**config.mk**
```make
export PLATFORM = asap7
export DESIGN_NAME = spu_sm_ctrl
export DESIGN_NICKNAME = d
export VERILOG_FILES = /design/src/rtl/spu_sm_pkg.sv /design/src/rtl/spu_sm_ctrl_dly.sv /design/src/rtl/spu_sm_ctrl.sv
export SDC_FILE = /design/constraint.sdc
export NUM_CORES = 1
export LEC_CHECK = 0
export ABC_AREA = 1
export BUFFER_PORTS_ARGS = -buffer_cell BUFx2_ASAP7_75t_R
export CAP_MARGIN = 20
export CORE_UTILIZATION = 30
export CORNER = TC
export CTS_BUF_LIST = BUFx8_ASAP7_75t_R
export CTS_CLUSTER_DIAMETER = 5
export DETAILED_ROUTE_END_ITERATION = 7
export SLEW_MARGIN = 10
export SYNTH_ARGS = -nofsm -noshare
export SYNTH_HDL_FRONTEND = slang
export SYNTH_SLANG_ARGS = --single-unit
```
**constraint.sdc**
```tcl
# times in ps, capacitances in fF
create_clock -name core_clk -period 650 [get_ports core_clk]
set_input_delay 32.5 -clock core_clk [delete_from_list [all_inputs] [get_ports core_clk]]
set_output_delay 32.5 -clock core_clk [all_outputs]
set_load 2 [all_outputs]
```
**src/rtl/spu_sm_pkg.sv**
```systemverilog
// Shared definitions for the softmax sequencer and the softmax datapath block.
package spu_sm_pkg;

  // Phase code driven to the softmax block on sm_state.
  typedef enum logic [2:0] {
    StIdle = 3'b000,
    StEuA  = 3'b001,
    StReci = 3'b011,
    StEuB  = 3'b100,
    StMax  = 3'b101
  } sm_state_e;

  // Default datapath latencies.
  localparam int unsigned RdLatDef   = 1;
  localparam int unsigned ExpLatDef  = 2;
  localparam int unsigned TreeLatDef = 3;

  // Phases that sweep the row buffer.
  function automatic logic is_read_phase(sm_state_e s);
    return (s == StMax) || (s == StEuA) || (s == StEuB);
  endfunction

endpackage

```
**src/rtl/spu_sm_ctrl_dly.sv**
```systemverilog
// Fixed-depth delay line for a strobe and its payload (e.g. valid + address).
module spu_sm_ctrl_dly #(
  parameter int unsigned Depth = 1,  // must be >= 1
  parameter int unsigned Width = 1
) (
  input  logic             clk_i,
  input  logic             rst_i,
  input  logic [Width-1:0] din_i,
  output logic [Width-1:0] dout_o
);

  logic [Width-1:0] pipe_q [Depth];

  // Shift register, cleared synchronously.
  always_ff @(posedge clk_i) begin
    if (rst_i) begin
      for (int i = 0; i < Depth; i++) pipe_q[i] <= '0;
    end else begin
      pipe_q[0] <= din_i;
      for (int i = 1; i < Depth; i++) pipe_q[i] <= pipe_q[i-1];
    end
  end

  assign dout_o = pipe_q[Depth-1];

endmodule

```
**src/rtl/spu_sm_ctrl.sv**
```systemverilog
// Softmax sequencer: per row runs MAX, EU_STAGE_A, RECI handshake, EU_STAGE_B.
module spu_sm_ctrl
  import spu_sm_pkg::*;
#(
  parameter int unsigned ADDR_W   = 12,
  parameter int unsigned LEN_W    = 10,
  parameter int unsigned ROW_W    = 12,
  parameter int unsigned RD_LAT   = RdLatDef,
  parameter int unsigned EXP_LAT  = ExpLatDef,
  parameter int unsigned TREE_LAT = TreeLatDef
) (
  input  logic              core_clk,
  input  logic              rst,
  input  logic              start,
  input  logic [ADDR_W-1:0] cfg_rd_base,
  input  logic [ADDR_W-1:0] cfg_wr_base,
  input  logic [LEN_W-1:0]  cfg_row_words,
  input  logic [ROW_W-1:0]  cfg_num_rows,
  output logic              busy,
  output logic              done,
  output logic              rd_en,
  output logic [ADDR_W-1:0] rd_addr,
  output logic              wr_en,
  output logic [ADDR_W-1:0] wr_addr,
  output logic [2:0]        sm_state,
  output logic              comp_en,
  output logic              comp_rst,
  output logic              adder_tree_en,
  output logic              reci_exp_sum_en,
  input  logic              reci_exp_sum_finish
);

  localparam int unsigned ExecLat = RD_LAT + EXP_LAT;

  // Last drain count per phase. MAX and EU_STAGE_A carry one extra phase-transition
  // cycle on top of their pipeline drain; EU_STAGE_B ends on its final write.
  localparam logic [LEN_W-1:0] DrainMaxLast = LEN_W'(RD_LAT);
  localparam logic [LEN_W-1:0] DrainALast   = LEN_W'(RD_LAT + EXP_LAT + TREE_LAT);
  localparam logic [LEN_W-1:0] DrainBLast   = LEN_W'(ExecLat - 1);

  sm_state_e         state_q, state_d;
  logic              drain_q, drain_d;      // 0: ISSUE, 1: DRAIN
  logic [LEN_W-1:0]  cnt_q, cnt_d;          // word index, drain count, or RECI-entered flag
  logic [ROW_W-1:0]  row_q, row_d;
  logic [ADDR_W-1:0] row_off_q, row_off_d;  // row * row_words, modulo 2^ADDR_W
  logic [ADDR_W-1:0] rd_base_q, rd_base_d;
  logic [ADDR_W-1:0] wr_base_q, wr_base_d;
  logic [LEN_W-1:0]  words_q, words_d;
  logic [ROW_W-1:0]  rows_q, rows_d;
  logic              zero_done_q, zero_done_d;

  logic              row_last;
  logic [LEN_W-1:0]  drain_last;
  logic [ADDR_W-1:0] word_off;
  logic [ADDR_W-1:0] wr_addr_src;
  logic              max_rd, eua_rd, eub_rd;
  logic [ADDR_W:0]   wr_dly_in, wr_dly_out;

  assign row_last = (row_q + ROW_W'(1)) >= rows_q;
  assign word_off = ADDR_W'(cnt_q);

  // Drain length of the current read phase.
  always_comb begin
    drain_last = '0;
    unique case (state_q)
      StMax:   drain_last = DrainMaxLast;
      StEuA:   drain_last = DrainALast;
      StEuB:   drain_last = DrainBLast;
      default: drain_last = '0;
    endcase
  end

  // State and configuration registers.
  always_ff @(posedge core_clk) begin
    if (rst) begin
      state_q     <= StIdle;
      drain_q     <= 1'b0;
      cnt_q       <= '0;
      row_q       <= '0;
      row_off_q   <= '0;
      rd_base_q   <= '0;
      wr_base_q   <= '0;
      words_q     <= '0;
      rows_q      <= '0;
      zero_done_q <= 1'b0;
    end else begin
      state_q     <= state_d;
      drain_q     <= drain_d;
      cnt_q       <= cnt_d;
      row_q       <= row_d;
      row_off_q   <= row_off_d;
      rd_base_q   <= rd_base_d;
      wr_base_q   <= wr_base_d;
      words_q     <= words_d;
      rows_q      <= rows_d;
      zero_done_q <= zero_done_d;
    end
  end

  // Next-state logic: ISSUE/DRAIN sequencing within a phase, phase and row transitions.
  always_comb begin
    state_d     = state_q;
    drain_d     = drain_q;
    cnt_d       = cnt_q;
    row_d       = row_q;
    row_off_d   = row_off_q;
    rd_base_d   = rd_base_q;
    wr_base_d   = wr_base_q;
    words_d     = words_q;
    rows_d      = rows_q;
    zero_done_d = 1'b0;

    unique case (state_q)
      StIdle: begin
        if (start) begin
          rd_base_d = cfg_rd_base;
          wr_base_d = cfg_wr_base;
          words_d   = cfg_row_words;
          rows_d    = cfg_num_rows;
          if (cfg_row_words == '0 || cfg_num_rows == '0) begin
            zero_done_d = 1'b1;
          end else begin
            state_d   = StMax;
            drain_d   = 1'b0;
            cnt_d     = '0;
            row_d     = '0;
            row_off_d = '0;
          end
        end
      end
      StMax, StEuA, StEuB: begin
        if (!drain_q) begin
          if (cnt_q == words_q - LEN_W'(1)) begin
            drain_d = 1'b1;
            cnt_d   = '0;
          end else begin
            cnt_d = cnt_q + LEN_W'(1);
          end
        end else if (cnt_q != drain_last) begin
          cnt_d = cnt_q + LEN_W'(1);
        end else begin
          drain_d = 1'b0;
          cnt_d   = '0;
          if (state_q == StMax) begin
            state_d = StEuA;
          end else if (state_q == StEuA) begin
            state_d = StReci;
          end else if (row_last) begin
            state_d = StIdle;
          end else begin
            state_d   = StMax;
            row_d     = row_q + ROW_W'(1);
            row_off_d = row_off_q + ADDR_W'(words_q);
          end
        end
      end
      StReci: begin
        // cnt_q == 0 only in the first RECI cycle, which fires the divider pulse.
        cnt_d = LEN_W'(1);
        if (reci_exp_sum_finish) begin
          state_d = StEuB;
          drain_d = 1'b0;
          cnt_d   = '0;
        end
      end
      default: state_d = StIdle;
    endcase
  end

  // Strobes and addresses decoded from the current state.
  always_comb begin
    busy            = state_q != StIdle;
    rd_en           = is_read_phase(state_q) && !drain_q;
    rd_addr         = '0;
    wr_addr_src     = wr_base_q + row_off_q + word_off;
    comp_rst        = (state_q == StMax) && rd_en && (cnt_q == '0);
    reci_exp_sum_en = (state_q == StReci) && (cnt_q == '0);
    done            = zero_done_q ||
                      ((state_q == StEuB) && drain_q && (cnt_q == DrainBLast) && row_last);
    max_rd          = rd_en && (state_q == StMax);
    eua_rd          = rd_en && (state_q == StEuA);
    eub_rd          = rd_en && (state_q == StEuB);
    wr_dly_in       = '0;
    if (rd_en) rd_addr = rd_base_q + row_off_q + word_off;
    if (eub_rd) wr_dly_in = {1'b1, wr_addr_src};
  end

  assign sm_state = state_q;

  spu_sm_ctrl_dly #(
    .Depth(RD_LAT),
    .Width(1)
  ) u_dly_comp (
    .clk_i (core_clk),
    .rst_i (rst),
    .din_i (max_rd),
    .dout_o(comp_en)
  );

  spu_sm_ctrl_dly #(
    .Depth(ExecLat),
    .Width(1)
  ) u_dly_tree (
    .clk_i (core_clk),
    .rst_i (rst),
    .din_i (eua_rd),
    .dout_o(adder_tree_en)
  );

  // Write strobe and address travel together so wr_addr lines up with the requantizer output.
  spu_sm_ctrl_dly #(
    .Depth(ExecLat),
    .Width(ADDR_W + 1)
  ) u_dly_wr (
    .clk_i (core_clk),
    .rst_i (rst),
    .din_i (wr_dly_in),
    .dout_o(wr_dly_out)
  );

  assign wr_en   = wr_dly_out[ADDR_W];
  assign wr_addr = wr_dly_out[ADDR_W-1:0];

endmodule

```
==> results.json, run 1 <==
{
  "worst_ep_required_time_ps": 618,
  "power-per-cell-area_nw_per_um2": 8230,
  "grt_first_pass_wirelength_mm": 4.10,
  "post-route-period-util_pct": 87.2,
  "crit_slowest_cell": "FAx1",
  "final.setup_skew_ps": 6.29,
  "power_frac_clock_pct": 18.7,
  "synthCells": 1033,
  "layout_commonest_cell": "INVx1",
  "drc_errors": 0,
  "ys_ff_latch": 128,
  "cts_root_buffer": "BUFx8",
  "yosys.area.top_type": "DFFHQNx1",
  "path_common_cell": "NOR2x1",
  "p_leak_nw": 123,
  "io_pins": 85,
  "die-height_um": 22.6,
  "setup_viol": 0,
  "slowest_delay_ps": 97,
  "min_from": "cfg_rd_base[5]",
  "p_sw_mw": 0.520,
  "clockBufferDepth": 2,
  "nets": 1209,
  "p_seq_share_pct": 29.7,
  "rsz0062_at_grt": "false",
  "hp-class": "input pin to flop",
  "path_cells": "INVx1 -> FAx1 -> FAx1 -> INVx1 -> NOR2x1 -> OR3x1 -> NAND3x1 -> AO22x1 -> NOR2x1 -> NOR2x1 -> XOR2x2 -> NOR2x1 -> BUFx2",
  "dieArea_um2": 509,
  "critPathBufInv": 3,
  "totalWireLength_mm": 2.63,
  "drv_slew": 0,
  "max_slew_margin_pct": 15.5,
  "maxCapViolCount": 0,
  "intPower_mw": 0.640,
  "ant_nets": 0,
  "synth-seq-area-share_pct": 29.4,
  "fin_crit_ps": 567,
  "final_hold_viol_count": 0,
  "cts_resized": 0,
  "grt_usage_pct": 6.41,
  "ys_warn_count": 3,
  "clock_sinks": 128,
  "synth_cell_types": 38,
  "areaGrowthSynthToFinish_pct": 11.2,
  "grt_max_degree": 60,
  "wl_m2_mm": 1.10,
  "fin_tns_setup_ps": 0,
  "endpoint_kind": "output pin",
  "crit_type": "flop to output pin",
  "num-fill-cells": 2012,
  "numCtsBuffers": 17,
  "cts_setup_buffers": 0,
  "peakVddDrop_uv": 2440,
  "drive_gt1_share_pct": 33.4,
  "hold_buffers": 46,
  "syn_avg_cell_area_um2": 0.123,
  "cp-startpoint": "cnt_q[2]",
  "timing.hold.ws_ps": 6.50,
  "crit_path_start_kind": "flop",
  "worstMarginPinSlew_ps": 270,
  "diodes": 0,
  "fmax_mhz": 1760,
  "status": "finished clean",
  "ys_top_cells_by_area": "DFFHQNx1 (29%), NOR2x1 (7.8%), OA21x2 (7.2%)",
  "synth_area_um2": 127,
  "syn_nets": 1107,
  "vias_per_cell": 6.59,
  "cts_tree": "done",
  "core_um2": 416,
  "swShare_pct": 44.8,
  "dp_hpwl_mm": 1.98,
  "layout_common_cells": "INVx1 (141), BUFx2 (129), DFFHQNx1 (128), NOR2x1 (113)",
  "place_congestion": 0.575,
  "cp.arrival_ps": 534,
  "fp-row-count": 75,
  "chipWidth_um": 22.6,
  "insertion_delay_ps": 67,
  "drt_iter0_drc": 90,
  "m4_length_um": 166,
  "synthDominantCellAreaShare_pct": 29.4,
  "clk_pin_slew_ps": 19,
  "r2r_start": "row_q[1]",
  "worstPathMaxFanout": 5,
  "grt_overflow": 0,
  "htreeDepth": 4,
  "grt_pass1_vias": 8077,
  "vias": 8551,
  "initial_core_util_pct": 30.5,
  "portBuffers": 84,
  "critical-path-top-delay-family": "adder cells",
  "p_comb_share_pct": 51.6,
  "firstDrtPassIters": 4,
  "avgRoutedWirePerCell_um": 2.02,
  "wl_m3_mm": 1.30
}
[cell usage after synthesis]
library cell / count
AND2x2: 37
AND3x1: 35
AND4x1: 5
AO211x2: 1
AO21x1: 34
AO22x1: 1
AOI211x1: 1
AOI21x1: 74
AOI22x1: 1
BUFx12f: 2
BUFx16f: 3
BUFx2: 40
BUFx3: 4
BUFx5: 1
BUFx6f: 3
BUFx8: 1
DFFHQNx1: 128
FAx1: 24
INVx1: 143
INVx2: 10
INVx3: 1
MAJx2: 1
NAND2x1: 90
NAND2x2: 5
NAND3x1: 34
NOR2x1: 113
NOR2x2: 5
NOR3x1: 7
OA211x2: 10
OA21x2: 90
OAI21x1: 56
OAI22x1: 2
OR2x2: 3
OR3x1: 8
OR4x1: 9
OR5x1: 1
XNOR2x2: 10
XOR2x2: 40
[kinds of logic (layout without fill, tap and decap cells)]
family | Yosys count | after routing | share of synthesized area, %
simple gates | 352 | 352 | 27.3
compound gates | 270 | 270 | 23.2
buf+inv | 208 | 323 | 9.77
flops | 128 | 128 | 29.4
xor+xnor | 50 | 50 | 6.32
fa+ha+maj | 25 | 25 | 3.97
[sequential cells by signal, summed over array words and instances, names as in the netlist, 10 cells and up]
name,cells
row_off_q,12
wr_base_q,12
u_dly_wr.pipe_q,39
row_q,12
cnt_q,10
rd_base_q,12
rows_q,12
words_q,10
[worst register-to-register path, stage by stage, from the launching register on]
cell	delay [ps]
DFFHQNx1	73
NOR2x2	33
NAND2x2	36
NOR2x2	32
AND2x2	35
INVx2	15
NAND2x2	14
OAI21x1	21
NOR2x2	19
AOI21x1	18
OAI21x1	17
AOI21x1	14
BUFx3	61
NAND3x1	36
AOI21x1	15
[area by class of cell]
type,count,area (um2),area share (%)
flip-flops and latches,128,37.3,26.5
inverters,154,6.94,4.92
clock buffers,17,2.97,2.11
clock inverters,15,2.19,1.55
well taps,150,4.37,3.10
multi-input cells,697,77.1,54.7
repair buffers,137,10.1,7.16
[path summary, 6_finish.rpt]
kind	endpoint	slack [ps]	cells past startpoint
min reg2reg	u_dly_tree.pipe_q[0][2]	46	1
min	rd_base_q[5]	7	3
max reg2reg	row_q[4]	189	14
max	rd_addr[9]	83	13
[routing by layer]
metal / up-vias / global-route usage (%) / part of all wire (%)
M3: 311 / 13.2 / 50
M6: 0 / 0 / 0
M1: 3461 / - / -
M5: 0 / 1.63 / 2.4
M2: 4720 / 14.6 / 42
M7: - / 0 / 0
M4: 59 / 1.73 / 6.3
[power groups by stage]
stage	combinational (mW)	sequential (mW)	clock [mW]
floorplan	0.575	0.342	0
global placement	0.596	0.354	0
detailed placement	0.597	0.354	0
CTS	0.604	0.345	0.221
global route	0.629	0.347	0.228
finish	0.600	0.344	0.217
[per-stage QoR]
stage	worst slack, ps	cells	total power, mW	utilization, %	area (um2)
finish	83.3	1298	1.16	33.9	141
detailed placement	157	1220	0.951	31.9	133
floorplan	207	1033	0.917	-	127
global placement	163	1220	0.949	31.9	133
CTS	80.7	1298	1.17	33.9	141
global route	58.5	1298	1.20	33.9	141
Power figures use the tool's default switching activity.
==> run 2, diff against run 1 <==
- CELL_PAD_IN_SITES_DETAIL_PLACEMENT: not set -> 1
- CELL_PAD_IN_SITES_GLOBAL_PLACEMENT: not set -> 2
- PLACE_DENSITY_LB_ADDON: not set -> 0.1
==> results.json, run 2 (synthesis gave the netlist of run 1 again) <==
{
  "io_pins": 85,
  "dieArea_um2": 509,
  "setup_ws_ps": 89.4,
  "drv_slew": 0,
  "min_from": "rst",
  "numCtsBuffers": 17,
  "diodes": 0,
  "vias": 8668,
  "p_comb_share_pct": 51.6,
  "worstMarginPinSlew_ps": 206,
  "core_um2": 416,
  "clockBufferDepth": 2,
  "final_hold_viol_count": 0,
  "layout_commonest_cell": "BUFx2",
  "firstDrtPassIters": 3,
  "fin_crit_ps": 561,
  "worstPathMaxFanout": 5,
  "place_congestion": 0.545,
  "power_frac_clock_pct": 19.1,
  "vias_per_cell": 6.50,
  "ant_nets": 0,
  "multi_input_area_um2": 77.1,
  "avgRoutedWirePerCell_um": 2.26,
  "wl_m2_mm": 1.42,
  "htreeDepth": 4,
  "dp_hpwl_mm": 2.31,
  "initial_core_util_pct": 30.5,
  "fmax_mhz": 1780,
  "cts_tree": "done",
  "cts_root_buffer": "BUFx8",
  "wl_m3_mm": 1.40,
  "crit_type": "flop to output pin",
  "worst_ep_required_time_ps": 618,
  "portBuffers": 84,
  "clk_pin_slew_ps": 18,
  "p_seq_share_pct": 29.3,
  "fin_area_um2": 145,
  "maxCapViolCount": 0,
  "drc_errors": 0,
  "crit_slowest_cell": "FAx1",
  "status": "finished clean",
  "p_leak_nw": 126,
  "r2r_start": "row_q[1]",
  "cp-startpoint": "cnt_q[2]",
  "path_cells": "INVx1 -> FAx1 -> FAx1 -> INVx1 -> NOR2x1 -> OR3x1 -> NAND3x1 -> AO22x1 -> NOR2x1 -> NOR2x1 -> XOR2x2 -> NOR2x1 -> BUFx2",
  "layoutNonFillerInstCount": 1333,
  "grt_max_degree": 39,
  "regArea_um2": 37.3,
  "endpoint_kind": "output pin",
  "grt_overflow": 0,
  "fp-row-count": 75,
  "path_common_cell": "NOR2x1",
  "drt_iter0_drc": 145,
  "grt_usage_pct": 7.52,
  "final.setup_skew_ps": 12.4,
  "num-fill-cells": 2429,
  "cts_setup_buffers": 0,
  "totalWireLength_mm": 3.02,
  "chipWidth_um": 22.6,
  "cts_resized": 0,
  "m4_length_um": 131,
  "areaGrowthSynthToFinish_pct": 14.0,
  "total_power_mw": 1.18,
  "largest_reg_flops": 39,
  "clock_sinks": 128,
  "p_sw_mw": 0.534,
  "insertion_delay_ps": 75,
  "grt_first_pass_wirelength_mm": 4.63,
  "drive_gt1_share_pct": 35.4,
  "power-per-cell-area_nw_per_um2": 8150,
  "nets": 1244,
  "hp-class": "input pin to flop",
  "peakVddDrop_uv": 3260,
  "rsz0062_at_grt": "false",
  "die-height_um": 22.6,
  "fin_tns_setup_ps": 0,
  "slowest_delay_ps": 95,
  "grt_pass1_vias": 8480,
  "post-route-period-util_pct": 86.3,
  "max_slew_margin_pct": 35.7,
  "crit_path_start_kind": "flop",
  "r2r_setup_slack_ps": 180,
  "intPower_mw": 0.645,
  "dp.cells": 1222,
  "layout_common_cells": "BUFx2 (162), INVx1 (141), DFFHQNx1 (128), NOR2x1 (113)",
  "cp.arrival_ps": 528,
  "place_area_um2": 133,
  "regMostFlops": "u_dly_wr.pipe_q",
  "setup_viol": 0,
  "post-place-ws_ps": 160,
  "swShare_pct": 45.3
}
run 2: cell count changes in the layout (fill, tap and decap cells not counted):
cell / previous run / this run
BUFx2: 129 / 162
BUFx3: 8 / 9
BUFx6f: 0 / 1
CKINVDCx5p33: 2 / 5
CKINVDCx6p67: 1 / 2
INVx2: 13 / 12
INVx4: 2 / 1
INVx5: 2 / 0
INVx6: 4 / 3
INVx8: 1 / 2
run 2: repair_timing:
action                                 in CTS  in global routing
endpoints found under the hold margin      46                 12
setup endpoints to repair                   0                  0
hold buffers                               67                 12
run 2: final timing paths:
check | depth (start not counted) | to
max | 13 | rd_addr[9]
min | 2 | u_dly_wr.pipe_q[0][15]
max reg2reg | 14 | row_off_q[7]
min reg2reg | 1 | u_dly_wr.pipe_q[0][16]
run 2: area by class of cell:
type | instances | area share (%)
clock buffers | 17 | 2.06
clock inverters | 15 | 2.20
inverters | 154 | 4.80
multi-input cells | 697 | 53.3
flip-flops and latches | 128 | 25.8
well taps | 150 | 3.02
repair buffers | 172 | 8.81
run 2: layer usage:
| layer | up-vias | GRT usage, % | share of wire (%) |
|---|---|---|---|
| M5 | 2 | 2.16 | 2.2 |
| M4 | 61 | 2.31 | 4.3 |
| M6 | 0 | 0 | 0 |
| M2 | 4868 | 18.1 | 47 |
| M1 | 3531 | - | - |
| M3 | 206 | 14.3 | 47 |
| M7 | - | 0 | 0 |
run 2: worst max-delay path, delay by kind of cell, from the launching register on:
family	cells	cell delay (ps)
buffers and inverters	3	91
adder cells (fa/ha/maj)	2	135
AO/OA/AOI/OAI	1	41
flip-flops	1	66
AND/OR/NAND/NOR	6	92
XOR/XNOR	1	35
run 2: per-stage QoR:
stage,hold WS [ps],utilization [%]
2_1_floorplan,39.5,-
3_3_place_gp,45.5,31.9
3_5_place_dp,46.0,31.9
4_1_cts,0.0126,34.6
5_1_grt,0.0642,34.8
6_report,2.50,34.8
run 2: power groups by stage:
stage | clock (mW) | combinational (mW) | sequential (mW)
2_1_floorplan | 0 | 0.575 | 0.342
3_3_place_gp | 0 | 0.611 | 0.356
3_5_place_dp | 0 | 0.610 | 0.356
4_1_cts | 0.231 | 0.618 | 0.347
5_1_grt | 0.240 | 0.646 | 0.349
6_report | 0.225 | 0.609 | 0.346
==> run 3, diff against run 2 <==
--- a/config.mk
+++ b/config.mk
@@ -7,5 +7,5 @@
 export LEC_CHECK = 0
 export ABC_AREA = 1
-export BUFFER_PORTS_ARGS = -buffer_cell BUFx2_ASAP7_75t_R
+export BUFFER_PORTS_ARGS = -buffer_cell BUFx4_ASAP7_75t_R
 export CAP_MARGIN = 20
 export CELL_PAD_IN_SITES_DETAIL_PLACEMENT = 1
--- a/constraint.sdc
+++ b/constraint.sdc
@@ -3,3 +3,3 @@
 set_input_delay 32.5 -clock core_clk [delete_from_list [all_inputs] [get_ports core_clk]]
 set_output_delay 32.5 -clock core_clk [all_outputs]
-set_load 2 [all_outputs]
+set_load 5 [all_outputs]
==> results.json, run 3 (synthesis gave the netlist of run 1 again) <==
{
  "drive_gt1_share_pct": 33.3,
  "clockBufferDepth": 2,
  "crit_type": "flop to output pin",
  "fin_tns_setup_ps": 0,
  "cts_tree": "done",
  "max_slew_margin_pct": 46.6,
  "post-route-period-util_pct": 87.3,
  "fmax_mhz": 1760,
  "critical-path-top-delay-family": "adder cells",
  "chipWidth_um": 22.6,
  "setup_ws_ps": 82.3,
  "rsz0062_at_grt": "false",
  "peakVddDrop_uv": 2920,
  "worstMarginPinSlew_ps": 171,
  "drt_iter0_drc": 151,
  "r2r_setup_slack_ps": 179,
  "wl_m2_mm": 1.42,
  "grt_first_pass_wirelength_mm": 4.60,
  "power_frac_clock_pct": 18.8,
  "io_pins": 85,
  "path_cells": "INVx1 -> FAx1 -> FAx1 -> INVx1 -> NOR2x1 -> OR3x1 -> NAND3x1 -> AO22x1 -> NOR2x1 -> NOR2x1 -> XOR2x2 -> NOR2x1 -> BUFx4",
  "layout_common_cells": "INVx1 (141), DFFHQNx1 (128), NOR2x1 (113), NAND2x1 (90), OA21x2 (90)",
  "worstRegToRegCells": 14,
  "diodes": 0,
  "htreeDepth": 4,
  "final_hold_viol_count": 0,
  "largest_reg_flops": 39,
  "regArea_um2": 37.3,
  "setup_viol": 0,
  "vias_per_cell": 6.59,
  "p_seq_share_pct": 28.7,
  "layout_commonest_cell": "INVx1",
  "grt_max_degree": 52,
  "place_congestion": 0.543,
  "nets": 1206,
  "numCtsBuffers": 17,
  "whs_path_depth": 2,
  "cp.arrival_ps": 535,
  "multi_input_area_um2": 77.1,
  "num-fill-cells": 2424,
  "critPathBufInv": 3,
  "portBuffers": 84,
  "wl_m3_mm": 1.38,
  "grt_overflow": 0,
  "fin_area_um2": 144,
  "ant_nets": 0,
  "drc_errors": 0,
  "place_area_um2": 135,
  "crit_slowest_cell": "FAx1",
  "total_power_mw": 1.20,
  "maxCapViolCount": 0,
  "intPower_mw": 0.655,
  "vias": 8535,
  "drv_slew": 0,
  "critical_path_cell_count": 13,
  "clk_pin_slew_ps": 19,
  "grt_usage_pct": 7.35,
  "path_common_cell": "NOR2x1",
  "worstPathMaxFanout": 5,
  "p_comb_share_pct": 52.5,
  "worst_ep_required_time_ps": 618,
  "regMostFlops": "u_dly_wr.pipe_q",
  "clock_sinks": 128,
  "power-per-cell-area_nw_per_um2": 8370,
  "endpoint_kind": "output pin",
  "p_leak_nw": 129,
  "crit_path_start_kind": "flop",
  "hp-class": "input pin to flop",
  "status": "finished clean",
  "cts_root_buffer": "BUFx8",
  "grt_pass1_vias": 8376,
  "swShare_pct": 45.7,
  "dieArea_um2": 509,
  "slowest_delay_ps": 94,
  "dp_hpwl_mm": 2.28,
  "totalWireLength_mm": 2.99,
  "fp-row-count": 75,
  "initial_core_util_pct": 30.5,
  "insertion_delay_ps": 67,
  "p_sw_mw": 0.550,
  "core_um2": 416,
  "die-height_um": 22.6,
  "cts_resized": 0,
  "timing.hold.ws_ps": 4.94,
  "fin_crit_ps": 568,
  "avgRoutedWirePerCell_um": 2.31,
  "firstDrtPassIters": 3,
  "final.setup_skew_ps": 5.37,
  "areaGrowthSynthToFinish_pct": 13.5,
  "post-place-ws_ps": 151,
  "m4_length_um": 138
}
run 3: cell types whose count changed in the layout (fill, tap and decap cells not counted), moves of 2 or more:
cell / previous run / this run
INVx3: 3 / 1
INVx5: 0 / 4
CKINVDCx5p33: 5 / 1
BUFx2: 162 / 41
CKINVDCx6p67: 2 / 4
BUFx4: 0 / 84
run 3: area by class of cell:
class / instances / area share [%]
timing repair buffer: 134 / 8.62
clock inverter: 15 / 1.96
sequential: 128 / 25.9
clock buffer: 17 / 2.07
multi-input combinational: 697 / 53.6
inverter: 154 / 4.82
tap: 150 / 3.04
run 3: metal layers:
metal  track usage, %  vias up  share of wire (%)
M2               18.3     4779                 47
M7                  0        -                  0
M4               1.95       55                4.6
M5               1.44        0                1.8
M1                  -     3454                  -
M3               14.2      247                 46
M6                  0        0                  0
run 3: power groups by stage:
stage / registers [mW] / clock network, mW / logic [mW]
floorplan: 0.342 / 0 / 0.590
global placement: 0.355 / 0 / 0.638
detailed placement: 0.355 / 0 / 0.637
CTS: 0.346 / 0.232 / 0.642
global route: 0.348 / 0.240 / 0.670
finish: 0.345 / 0.227 / 0.633
run 3: what timing repair did:
item	CTS	global route
setup buffers	0	0
hold buffers	37	4
hold endpoints to repair	37	4
run 3: stage by stage:
stage,utilization [%],instances
after floorplan,-,1033
after global placement,32.5,1222
after detailed placement,32.5,1222
after CTS,34.6,1291
after global routing,34.6,1295
final,34.6,1295
run 3: worst paths after layout:
path / startpoint / endpoint
setup / recovery: cnt_q[2] / rd_addr[9]
hold / removal: cfg_rd_base[1] / rd_base_q[1]
setup reg to reg: row_q[0] / row_off_q[10]
hold reg to reg: u_dly_wr.pipe_q[0][23] / u_dly_wr.pipe_q[0][36]
run 3: worst reg2reg max path, stage delays in order, from the launching register on:
cell	delay (ps)
DFFHQNx1	71
NOR2x2	33
NAND2x2	36
NOR2x2	32
AND2x2	36
INVx2	16
NAND2x2	13
OAI21x1	21
NOR2x2	19
AOI21x1	17
OAI21x1	22
AOI21x1	17
BUFx3	64
NAND3x1	40
AOI21x1	16
